===== config.mk =====
export PLATFORM = asap7
export DESIGN_NAME = keypad_scan_ctrl
export DESIGN_NICKNAME = d
export VERILOG_FILES = /design/src/rtl/keypad_scan_ctrl.sv
export SDC_FILE = /design/constraint.sdc
export NUM_CORES = 1
export LEC_CHECK = 0
export BUFFER_PORTS_ARGS = -buffer_cell BUFx2_ASAP7_75t_R
export CAP_MARGIN = 40
export CORE_ASPECT_RATIO = 0.75
export CORE_UTILIZATION = 44
export CORNER = TC
export CTS_BUF_LIST = BUFx2_ASAP7_75t_R BUFx4_ASAP7_75t_R BUFx8_ASAP7_75t_R
export DETAILED_ROUTE_END_ITERATION = 10
export SYNTH_ARGS = -nofsm -noshare
export SYNTH_HDL_FRONTEND = slang
export SYNTH_SLANG_ARGS = --single-unit

===== constraint.sdc =====
# times in ps, capacitances in fF
create_clock -name clock -period 410 [get_ports clock]
set_input_delay 20.5 -clock clock [delete_from_list [all_inputs] [get_ports clock]]
set_output_delay 20.5 -clock clock [all_outputs]
set_load 0.5 [all_outputs]

===== src/rtl/keypad_scan_ctrl.sv =====
// 4x4 keypad column scanner: strobes one active-low column at a time, debounces
// a single pressed key, reports its code once per press and flags multi-key samples.
module keypad_scan_ctrl #(
  parameter int SCAN_DIV        = 16,
  parameter int DEBOUNCE_CYCLES = 1000,
  parameter int DIV_W           = 16
) (
  input  logic       clock,
  input  logic       reset,
  input  logic [3:0] keyboard,
  output logic [3:0] col_n,
  output logic [1:0] counter,
  output logic [3:0] key_code,
  output logic       key_valid,
  output logic       key_held,
  output logic       multi_key
);

  typedef enum logic [1:0] {SCAN, DEBOUNCE, HELD} state_t;

  localparam logic [DIV_W-1:0] DWELL_LAST = DIV_W'(SCAN_DIV - 1);
  localparam logic [DIV_W-1:0] DEB_LAST   = DIV_W'(DEBOUNCE_CYCLES - 1);
  localparam logic [DIV_W-1:0] CNT_ONE    = DIV_W'(1);

  state_t           state_q, state_d;
  logic [3:0]       sync1_q, rows_s_q;
  logic [3:0]       pat_q, pat_d;
  logic [DIV_W-1:0] dwell_q, dwell_d;
  logic [DIV_W-1:0] deb_q, deb_d;
  logic [1:0]       counter_q, counter_d;
  logic [3:0]       col_n_q, col_n_d;
  logic [3:0]       key_code_q, key_code_d;
  logic             key_valid_q, key_valid_d;
  logic             key_held_q, key_held_d;
  logic             multi_key_q, multi_key_d;

  function automatic logic single_low(input logic [3:0] rows);
    logic [3:0] act;
    act = ~rows;
    return (act != 4'd0) && ((act & (act - 4'd1)) == 4'd0);
  endfunction

  function automatic logic [1:0] low_row(input logic [3:0] rows);
    if (!rows[0])      return 2'd0;
    else if (!rows[1]) return 2'd1;
    else if (!rows[2]) return 2'd2;
    else               return 2'd3;
  endfunction

  always_comb begin
    state_d     = state_q;
    pat_d       = pat_q;
    dwell_d     = dwell_q;
    deb_d       = deb_q;
    counter_d   = counter_q;
    key_code_d  = key_code_q;
    key_valid_d = 1'b0;
    key_held_d  = key_held_q;
    multi_key_d = 1'b0;

    unique case (state_q)
      SCAN: begin
        if (dwell_q == DWELL_LAST) begin
          dwell_d = '0;
          if (rows_s_q == 4'hF) begin
            counter_d = counter_q + 2'd1;
          end else if (single_low(rows_s_q)) begin
            pat_d   = rows_s_q;
            deb_d   = '0;
            state_d = DEBOUNCE;
          end else begin
            multi_key_d = 1'b1;
            counter_d   = counter_q + 2'd1;
          end
        end else begin
          dwell_d = dwell_q + CNT_ONE;
        end
      end
      DEBOUNCE: begin
        if (rows_s_q == pat_q) begin
          if (deb_q == DEB_LAST) begin
            // {row, col} + 1 is exactly 4*row + col + 1, wrapping 16 to 0
            key_code_d  = {low_row(pat_q), counter_q} + 4'd1;
            key_valid_d = 1'b1;
            key_held_d  = 1'b1;
            deb_d       = '0;
            state_d     = HELD;
          end else begin
            deb_d = deb_q + CNT_ONE;
          end
        end else begin
          counter_d = counter_q + 2'd1;
          dwell_d   = '0;
          state_d   = SCAN;
        end
      end
      HELD: begin
        // Only an unbroken run of all-high samples counts toward release
        if (rows_s_q == 4'hF) begin
          if (deb_q == DEB_LAST) begin
            key_held_d = 1'b0;
            counter_d  = counter_q + 2'd1;
            dwell_d    = '0;
            deb_d      = '0;
            state_d    = SCAN;
          end else begin
            deb_d = deb_q + CNT_ONE;
          end
        end else begin
          deb_d = '0;
        end
      end
      default: state_d = SCAN;
    endcase

    col_n_d = ~(4'b0001 << counter_d);
  end

  always_ff @(posedge clock or posedge reset) begin
    if (reset) begin
      state_q     <= SCAN;
      sync1_q     <= 4'hF;
      rows_s_q    <= 4'hF;
      pat_q       <= 4'hF;
      dwell_q     <= '0;
      deb_q       <= '0;
      counter_q   <= 2'd0;
      col_n_q     <= 4'b1110;
      key_code_q  <= 4'd0;
      key_valid_q <= 1'b0;
      key_held_q  <= 1'b0;
      multi_key_q <= 1'b0;
    end else begin
      state_q     <= state_d;
      sync1_q     <= keyboard;
      rows_s_q    <= sync1_q;
      pat_q       <= pat_d;
      dwell_q     <= dwell_d;
      deb_q       <= deb_d;
      counter_q   <= counter_d;
      col_n_q     <= col_n_d;
      key_code_q  <= key_code_d;
      key_valid_q <= key_valid_d;
      key_held_q  <= key_held_d;
      multi_key_q <= multi_key_d;
    end
  end

  assign col_n     = col_n_q;
  assign counter   = counter_q;
  assign key_code  = key_code_q;
  assign key_valid = key_valid_q;
  assign key_held  = key_held_q;
  assign multi_key = multi_key_q;

endmodule


==> results of run 1 <==
layer usage:
metal  GRT usage, %  vias up  routed length [um]
M7                0        -                   0
M6                0        0                   0
M5             1.79        0                  11
M4             2.96       15                  71
M3             11.6      139                 312
M2             17.0     1564                 330
M1                -     1112                   -
layout by cell type, fill, tap and decap left out:
cell type / Yosys / layout
AO21x1: 11 / 11
NAND2x1: 20 / 20
BUFx3: 1 / 9
OR2x2: 5 / 5
AND5x1: 2 / 2
AND2x2: 15 / 15
AND3x2: 2 / 2
BUFx8: 0 / 3
BUFx2: 6 / 31
OAI21x1: 21 / 21
XOR2x2: 11 / 11
INVx2: 1 / 4
INVx3: 1 / 1
INVx1: 33 / 32
XNOR2x2: 6 / 6
AND3x1: 7 / 7
OR3x1: 20 / 20
OR4x1: 13 / 13
OA211x2: 9 / 9
NAND2x2: 1 / 1
OA21x2: 11 / 11
NOR2x1: 7 / 7
DFFASRHQNx1: 59 / 59
OR5x1: 5 / 5
TIEHIx1: 1 / 59
BUFx4: 0 / 9
OR2x6: 2 / 2
AOI21x1: 7 / 7
AND4x1: 4 / 4
OA22x2: 1 / 1
OR4x2: 1 / 1
AND4x2: 1 / 1
area by class of cell:
cell class | instances | area share (%)
well taps | 62 | 3.46
clock inverters | 2 | 0.224
clock buffers | 13 | 2.91
tie cells | 59 | 4.95
repair buffers | 39 | 5.70
multi-input cells | 182 | 36.9
inverters | 35 | 3.05
flip-flops and latches | 59 | 42.9
flip-flops by register name, summed over array words and instances, names as in the netlist, 2 cells and up:
name      flops
deb_q        16
dwell_q      16
col_n         4
key_code      4
pat_q         4
rows_s_q      4
sync1_q       4
counter       2
state_q       2
stage by stage:
step	hold WS (ps)	area (um2)	std cells	worst slack [ps]
floorplan	10.1	46.6	344	54.9
global placement	25.9	49.7	424	28.2
detailed placement	26.0	49.7	424	27.9
CTS	4.89	52.2	451	24.0
global route	6.58	52.2	451	13.2
finish	3.96	52.2	451	22.3
path summary, 6_finish.rpt:
path                                         from                 endpoint  slack, ps  cells after the start
max                        dwell_q[0]$_DFFE_PP0P_     deb_q[5]$_DFFE_PP0P_         22                      8
min                                         reset     deb_q[4]$_DFFE_PP0P_          4                      2
max reg2reg                dwell_q[0]$_DFFE_PP0P_     deb_q[5]$_DFFE_PP0P_         22                      8
min reg2reg                  sync1_q[3]$_DFF_PP1_    rows_s_q[3]$_DFF_PP1_         45                      1
max in group asynchronous                   reset  key_code[2]$_DFFE_PP0P_        294                      3
min in group clock                    keyboard[1]     sync1_q[1]$_DFF_PP1_         11                      4
power by group:
part | internal, W | leakage, nW | switching [W]
Clock | 0.0000671 | 1.96 | 0.0000570
Combinational | 0.0000941 | 26.2 | 0.0000744
Sequential | 0.000162 | 9.24 | 0.0000268
timing repair:
| action | CTS | global route |
|---|---|---|
| gates resized for setup | 0 | 0 |
| hold buffers | 12 | 0 |
| endpoints found under the setup margin | 0 | 0 |
| hold endpoints to repair | 4 | 0 |
cells by family (layout without fill, tap and decap cells):
group,count (synthesis),count (layout),share of synthesized area [%]
compound gates,60,60,14.9
xor+xnor,17,17,6.19
other cells,1,59,0.0993
buf+inv,44,89,5.43
simple gates,105,105,22.6
flops,59,59,50.8
==> summary.md, run 1 <==
| Metric | Value |
|---|---|
| Fill count | `529` |
| Max-cap viol count | `0` |
| Initial Util | `between 40% and 50%` |
| Area added between synthesis and finish | `18.5%` |
| 1st-pass router iterations | `3` |
| CP Class | `reg -> reg` |
| Later-pin clock latency in the skew report | `61 ps` |
| Postcts setup bufs | `0` |
| Async SR Flop Fraction | `100%` |
| Worst Tran Pin Value | `208 ps` |
| Routability congestion estimate from global placement | `0.553` |
| Clock sink total | `59` |
| Largest area contributor in the netlist | `DFFASRHQNx1` |
| Critical Path AT | `around 430 ps` |
| Post-route ant nets | `0` |
| Synth cell count leaders | `DFFASRHQNx1, INVx1, OAI21x1` |
| Clk_skew | `3.46 ps` |
| N_diodes | `0` |
| Die width | `roughly 14 um` |
| Yosys top cell area share | `50.8%` |
| Crit path cell chain | `OR4x2, INVx2, AND4x2, AOI21x1, OR5x1, BUFx3, XOR2x2, AND2x2` |
| Gate Count Post-Synth | `286` |
| Die height | `about 11 um` |
| Setup tns final | `0 ps` |
| Synth warn | `1` |
| Layout cell share with drive strength beyond 1 | `between 30% and 40%` |
| Status | `complete, no violations` |
| Register area share after synthesis | `50.8%` |
| CP max stage cell | `DFFASRHQNx1` |
| Post-DP HPWL | `513 um` |
| Vias per inst | `6.27` |
| CP endpoint kind | `flip-flop` |
| Family with the most delay on the worst path | `simple AND/OR/NAND/NOR gates` |
| Post-synth top flop | `DFFASRHQNx1` |
| Core box area | `96.3 um2` |
| Nets@finish | `391` |
| Hold violation count in the final report | `0` |
| DIE AREA | `144 um2` |
| Leakage | `37.4 nW` |
| Worst Setup Start Kind | `flip-flop` |
| Worst hold path class | `in -> async` |
| Final setup fails | `0` |
| Final Max Slew Viols | `0` |
| Synth cell types | `31` |
| H-tree Lvls | `3` |
| Top-count cell post-synth | `DFFASRHQNx1` |
| First-pass GRT wire length | `~1.2 mm` |
| Cell Rows | `31` |
| CTS Buffer Depth | `2` |
| Final period util | `a little over nine tenths` |
| Min Tclk post-route | `a little under 400 ps` |
| CP Max Fanout | `20` |
| Rel. slew slack | `34.8%` |
| Seq cells post-synth | `slightly below 60` |
| Iter 0 DRT Violations | `44` |
| VDD IR max | `2.44 mV` |
| WP buf/inv | `2` |
| Top Ports | `19` |
| Sequential cell area | `22.4 um2` |
| WL per Instance | `1.61 um` |
| Final core utilization | `54.2%` |
| Root buf cell | `BUFx4` |
| RSZ-0062 raised after global routing | `false` |
| Port Buffers | `18` |
| P per Cell Area | `9220 nW/um2` |
| Avg Cell Area, Syn | `approximately 0.15 um2` |
| Residual DRC | `0` |
| DRT Wirelength | `just over 700 um` |
| Mapped cell area | `44.0 um2` |
| Via count | `2830` |
| CTS tree | `done` |
| Achievable frequency | `about 2600 MHz` |
| GRT overflow | `0` |
| Top cells by area, synth | `DFFASRHQNx1, OAI21x1, XOR2x2` |
| Power, Total | `0.000481 W` |
| TritonCTS Buffers | `9` |
| Number of global-route vias before repair | `2537` |
| Multi-input gate area | `19.2 um2` |
| Clock transition at path regs | `approximately 19 ps` |
| WP data required | `453 ps` |
| GRT Overall Usage | `6.73%` |
| Max incr delay on CP | `74 ps` |
| Largest net degree at the start of global routing | `42` |
(Power assumes the default switching activity.)
==> run 2, diff against run 1 <==
Clock period 410 ps to 480 ps, I/O delays scaled along.
==> summary.md, run 2 (same netlist as run 1, synthesis figures left out) <==
| Metric | Value |
|---|---|
| CP Max Fanout | `20 (unchanged)` |
| Worst hold path class | `in -> async (unchanged)` |
| Root buf cell | `BUFx4 (unchanged)` |
| Max-cap viol count | `0 (unchanged)` |
| Most frequent cells in the layout | `DFFASRHQNx1, TIEHIx1, BUFx2, INVx1, OAI21x1 (was DFFASRHQNx1, TIEHIx1, INVx1, BUFx2, OAI21x1)` |
| Iter 0 DRT Violations | `133 (was 44)` |
| Area added between synthesis and finish | `16.9% (was 18.5%)` |
| GRT overflow | `0 (unchanged)` |
| First-pass GRT wire length | `1.21 mm (was 1.22 mm)` |
| GRT Overall Usage | `6.66% (was 6.73%)` |
| Worst Setup Start Kind | `flip-flop (unchanged)` |
| VDD IR max | `2.08 mV (was 2.44 mV)` |
| H-tree Lvls | `3 (unchanged)` |
| R2R depth | `8 (unchanged)` |
| Setup tns final | `0 ps (unchanged)` |
| Family with the most delay on the worst path | `simple AND/OR/NAND/NOR gates (unchanged)` |
| CP Class | `reg -> reg (unchanged)` |
| Postcts setup bufs | `0 (unchanged)` |
| Clock sink total | `59 (unchanged)` |
| Critical Path Stages | `8 (unchanged)` |
| Clk_skew | `3.54 ps (was 3.46 ps)` |
| Hold violation count in the final report | `0 (unchanged)` |
| Clock transition at path regs | `20 ps (was 19 ps)` |
| DRT Wirelength | `717 um (was 725 um)` |
| RSZ-0062 raised after global routing | `false (unchanged)` |
| DIE AREA | `144 um2 (unchanged)` |
| Rel. slew slack | `57.0% (was 34.8%)` |
| Via count | `2798 (was 2830)` |
| Status | `complete, no violations (unchanged)` |
| Largest net degree at the start of global routing | `34 (was 42)` |
| Setup WS post-layout | `87.8 ps (was 22.3 ps)` |
| TritonCTS Buffers | `9 (unchanged)` |
| Crit path from | `rows_s_q[2]$_DFF_PP1_ (was dwell_q[0]$_DFFE_PP0P_)` |
| Final Max Slew Viols | `0 (unchanged)` |
| WP buf/inv | `1 (was 2)` |
| Largest regs | `deb_q: 16 flops, dwell_q: 16 flops (unchanged)` |
| 1st-pass router iterations | `4 (was 3)` |
| CP endpoint kind | `flip-flop (unchanged)` |
| Final period util | `81.7% (was 94.6%)` |
| Pre-CTS setup slack | `92.7 ps (was 27.9 ps)` |
| Vias per inst | `6.27 (about the same)` |
| Core box area | `96.3 um2 (unchanged)` |
| Achievable frequency | `2550 MHz (was 2580 MHz)` |
| RR Startpoint | `rows_s_q[2]$_DFF_PP1_ (was dwell_q[0]$_DFFE_PP0P_)` |
| Port Buffers | `18 (unchanged)` |
| Cell Rows | `31 (unchanged)` |
| N_diodes | `0 (unchanged)` |
| Final setup fails | `0 (unchanged)` |
| Number of global-route vias before repair | `2525 (was 2537)` |
| CTS Buffer Depth | `2 (unchanged)` |
| Die height | `10.7 um (unchanged)` |
| Min Tclk post-route | `392 ps (was 388 ps)` |
| Worst Tran Pin Value | `138 ps (was 208 ps)` |
| CTS tree | `done (unchanged)` |
| Max incr delay on CP | `84 ps (was 74 ps)` |
| WP data required | `524 ps (was 453 ps)` |
| Critical Path AT | `436 ps (was 431 ps)` |
| Fill count | `511 (was 529)` |
| Top Ports | `19 (unchanged)` |
| CP max stage cell | `DFFASRHQNx1 (unchanged)` |
| Initial Util | `45.7% (unchanged)` |
| Later-pin clock latency in the skew report | `61 ps (about the same)` |
| Post-DP HPWL | `514 um (was 513 um)` |
| WL per Instance | `1.61 um (about the same)` |
| P per Cell Area | `7730 nW/um2 (was 9220 nW/um2)` |
| Nets@finish | `385 (was 391)` |
| Die width | `13.6 um (unchanged)` |
| Residual DRC | `0 (unchanged)` |
| Post-route ant nets | `0 (unchanged)` |
| FF-to-FF setup slack | `88 ps (was 22 ps)` |
| Crit path cell chain | `XOR2x2, OR4x1, NAND2x1, NAND2x1, OR5x1, BUFx3, XOR2x2, AND2x2 (was OR4x2, INVx2, AND4x2, AOI21x1, OR5x1, BUFx3, XOR2x2, AND2x2)` |
| Leakage | `36.2 nW (was 37.4 nW)` |
| Layout cell share with drive strength beyond 1 | `30.5% (was 31.4%)` |
| Routability congestion estimate from global placement | `0.547 (was 0.553)` |
==> run 2: final cells by class <==
cell class,count,area (um2),share of cell area [%]
Clock buffer,11,1.06,2.07
Inverter,35,1.59,3.09
Tap cell,62,1.81,3.51
Clock inverter,5,0.350,0.680
Multi-Input combinational cell,182,19.2,37.4
Tie cell,59,2.58,5.01
Sequential cell,59,22.4,43.4
Timing Repair Buffer,33,2.49,4.84
==> run 2: worst min-delay path, cell delays in order <==
cell and delay, ps:
BUFx2 15, BUFx2 18, INVx2 46
==> run 2: metal layers <==
layer,track usage (%),vias to the layer above,wire length (um)
M1,-,1101,-
M2,16.9,1581,335
M3,11.4,102,318
M4,2.93,14,51
M5,1.73,0,11
M6,0,0,0
M7,0,-,0
==> run 2: report_power, final <==
| part | switching (W) | leakage, nW | internal, W |
|---|---|---|---|
| combinational | 0.0000607 | 25.4 | 0.0000782 |
| clock | 0.0000539 | 1.57 | 0.0000413 |
| sequential | 0.0000261 | 9.24 | 0.000138 |
| total | 0.000141 | 36.2 | 0.000257 |
==> run 2: worst paths after layout <==
path,end
worst max-delay path,deb_q[5]$_DFFE_PP0P_
worst min-delay path,deb_q[1]$_DFFE_PP0P_
worst max register to register,deb_q[5]$_DFFE_PP0P_
worst min register to register,rows_s_q[0]$_DFF_PP1_
max in group asynchronous,col_n[3]$_DFF_PP1_
min in group clock,sync1_q[2]$_DFF_PP1_
==> run 2: what timing repair did <==
action                                 CTS  global route
endpoints found under the hold margin   22             0
hold buffers                            13             0
gates resized for setup                  0             0
==> run 2: through the flow <==
| stage | util (%) | cells | hold slack [ps] | power, W | cell area [um2] |
|---|---|---|---|---|---|
| finish | 53.5 | 446 | 7.13 | 0.000398 | 51.5 |
| global route | 53.5 | 446 | 7.81 | 0.000414 | 51.5 |
| CTS | 53.5 | 446 | 6.37 | 0.000401 | 51.5 |
| detailed placement | 51.0 | 417 | 29.5 | 0.000305 | 49.1 |
| global placement | 51.0 | 417 | 29.4 | 0.000304 | 49.1 |
| floorplan | - | 344 | 13.6 | 0.000286 | 46.6 |
==> run 3, diff against run 2 <==
Settings changed: PLACE_DENSITY set to 0.65.
Clock period 480 ps to 360 ps, I/O delays scaled along.
==> summary.md, run 3 (same netlist as run 1, synthesis figures left out) <==
| Metric | Value |
|---|---|
| Status | `finished, violations left (was complete, no violations)` |
| Failing checks | `negative hold slack` |
| Crit path from | `dwell_q[3]$_DFFE_PP0P_ (was rows_s_q[2]$_DFF_PP1_)` |
| DRT Wirelength | `780 um (was 717 um)` |
| Multi-input gate area | `19.2 um2 (about the same)` |
| Port Buffers | `18 (unchanged)` |
| Number of global-route vias before repair | `2647 (was 2525)` |
| Iter 0 DRT Violations | `65 (was 133)` |
| WHS | `-0.631 ps (was 7.13 ps)` |
| DIE AREA | `144 um2 (unchanged)` |
| Max-cap viol count | `0 (unchanged)` |
| Worst hold path class | `in -> async (unchanged)` |
| Residual DRC | `0 (unchanged)` |
| CTS tree | `done (unchanged)` |
| Root buf cell | `BUFx4 (unchanged)` |
| Psw | `0.000199 W (was 0.000141 W)` |
| Clock sink total | `59 (unchanged)` |
| Via count | `3022 (was 2798)` |
| Leakage | `41.9 nW (was 36.2 nW)` |
| Fill count | `529 (was 511)` |
| CP endpoint kind | `flip-flop (unchanged)` |
| Most frequent cells in the layout | `DFFASRHQNx1, TIEHIx1, BUFx3, INVx1, BUFx2 (was DFFASRHQNx1, TIEHIx1, BUFx2, INVx1, OAI21x1)` |
| TritonCTS Buffers | `9 (unchanged)` |
| VDD IR max | `3.24 mV (was 2.08 mV)` |
| RR Endpoint | `deb_q[5]$_DFFE_PP0P_ (unchanged)` |
| Wl on M2 | `349 um (was 335 um)` |
| CP Class | `reg -> reg (unchanged)` |
| Achievable frequency | `2820 MHz (was 2550 MHz)` |
| Wire length on M4 | `68 um (was 51 um)` |
| Comb pwr share | `38.7% (was 34.9%)` |
| CP Max Fanout | `20 (unchanged)` |
| Die width | `13.6 um (unchanged)` |
| Clk_skew | `4.41 ps (was 3.54 ps)` |
| WL per Instance | `1.64 um (was 1.61 um)` |
| M3 wire length | `351 um (was 318 um)` |
| Post-route ant nets | `0 (unchanged)` |
| Routability congestion estimate from global placement | `0.548 (was 0.547)` |
| Min Tclk post-route | `355 ps (was 392 ps)` |
| Rel. slew slack | `32.0% (was 57.0%)` |
| Vias per inst | `6.34 (was 6.27)` |
| Post-DP HPWL | `555 um (was 514 um)` |
| Critical Path Sink | `deb_q[5]$_DFFE_PP0P_ (unchanged)` |
| Final setup fails | `0 (unchanged)` |
| GRT overflow | `0 (unchanged)` |
| R2R depth | `8 (unchanged)` |
| Hold violation count in the final report | `1 (was 0)` |
| Nets@finish | `416 (was 385)` |
| CTS Buffer Depth | `2 (unchanged)` |
| Top Ports | `19 (unchanged)` |
| First-pass GRT wire length | `1.25 mm (was 1.21 mm)` |
| FF-to-FF setup slack | `5 ps (was 88 ps)` |
| H-tree Lvls | `3 (unchanged)` |
| Clock transition at path regs | `21 ps (was 20 ps)` |
| Sequential cell area | `22.4 um2 (unchanged)` |
| Setup WS post-layout | `5.17 ps (was 87.8 ps)` |
| Worst Setup Start Kind | `flip-flop (unchanged)` |
| Later-pin clock latency in the skew report | `62 ps (was 61 ps)` |
| WP data required | `406 ps (was 524 ps)` |
| Largest net degree at the start of global routing | `42 (was 34)` |
| Worst Tran Pin Value | `218 ps (was 138 ps)` |
| 1st-pass router iterations | `3 (was 4)` |
| Pre-CTS setup slack | `-3.23 ps (was 92.7 ps)` |
| Area added between synthesis and finish | `23.5% (was 16.9%)` |
| Largest regs | `deb_q: 16 flops, dwell_q: 16 flops (unchanged)` |
| Die height | `10.7 um (unchanged)` |
| Final Max Slew Viols | `0 (unchanged)` |
| Clock power share | `24.3% (was 23.9%)` |
| Cell Rows | `31 (unchanged)` |
| Layout cell share with drive strength beyond 1 | `35.9% (was 30.5%)` |
| Core box area | `96.3 um2 (unchanged)` |
| Critical Path AT | `401 ps (was 436 ps)` |
| Initial Util | `45.7% (unchanged)` |
| P per Cell Area | `10500 nW/um2 (was 7730 nW/um2)` |
| Switch share | `35.0% (was 35.3%)` |
| RR Startpoint | `dwell_q[3]$_DFFE_PP0P_ (was rows_s_q[2]$_DFF_PP1_)` |
| Internal power | `0.000369 W (was 0.000257 W)` |
| N_diodes | `0 (unchanged)` |
| GRT Overall Usage | `6.89% (was 6.66%)` |
| Sequential share of power | `37.1% (was 41.2%)` |
| Final period util | `98.6% (was 81.7%)` |
## run 3: cell types whose count changed in the layout (fill, tap and decap cells not counted), sizes merged
cell,before,now
INV,40,41
BUF,44,74
## run 3: worst max-delay path, cell delays in order, from the launching register on
cell and delay, ps:
DFFASRHQNx1 67, OR4x2 62, INVx2 13, AND4x2 40, AOI21x1 14, OR5x1 51
BUFx6f 29, XOR2x2 39, AND2x2 19
## run 3: power groups by stage
stage	clock [W]	combinational [W]	sequential, W
after floorplan	0	0.000167	0.000214
after global placement	0	0.000209	0.000215
after detailed placement	0	0.000211	0.000215
after CTS	0.000140	0.000213	0.000211
after global routing	0.000147	0.000230	0.000213
final	0.000138	0.000220	0.000211
## run 3: how the worst min path moves through the flow
stage,cells after the start,endpoint
floorplan,0,sync1_q[0]$_DFF_PP1_
global placement,1,sync1_q[2]$_DFF_PP1_
detailed placement,1,sync1_q[0]$_DFF_PP1_
CTS,2,dwell_q[4]$_DFFE_PP0P_
global route,4,sync1_q[3]$_DFF_PP1_
finish,2,dwell_q[0]$_DFFE_PP0P_
## run 3: layout make-up
| type | instances | share of cell area [%] |
|---|---|---|
| multi-input combinational | 182 | 35.4 |
| tie | 59 | 4.75 |
| clock buffer | 10 | 2.01 |
| clock inverter | 6 | 0.885 |
| timing repair buffer | 64 | 9.60 |
| sequential | 59 | 41.1 |
| inverter | 35 | 2.92 |
| tap | 62 | 3.32 |
## run 3: stage by stage
stage / cell area (um2) / std cells / TNS (ps) / power (W) / util, %
2_1_floorplan: 46.6 / 344 / 0 / 0.000381 / -
3_3_place_gp: 51.3 / 442 / 0 / 0.000424 / 53.3
3_5_place_dp: 51.3 / 442 / -6.08 / 0.000426 / 53.3
4_1_cts: 53.8 / 471 / 0 / 0.000565 / 55.9
5_1_grt: 54.4 / 477 / -1.63 / 0.000589 / 56.5
6_report: 54.4 / 477 / 0 / 0.000568 / 56.5
## run 3: per-layer routing
layer,GRT usage (%),share of wire [%],up-vias
M2,17.8,45,1720
M3,11.6,45,126
M1,-,-,1163
M4,2.98,8.7,13
M5,1.70,1.3,0
M6,0,0,0
M7,0,0,-
## run 3: what timing repair did
| action | in CTS | in global routing |
|---|---|---|
| resized for setup | 0 | 1 |
| endpoints found under the setup margin | 7 | 13 |
| hold endpoints to repair | 4 | 0 |
| pin swaps | 0 | 4 |
| hold buffers | 12 | 0 |
| setup buffers | 1 | 6 |
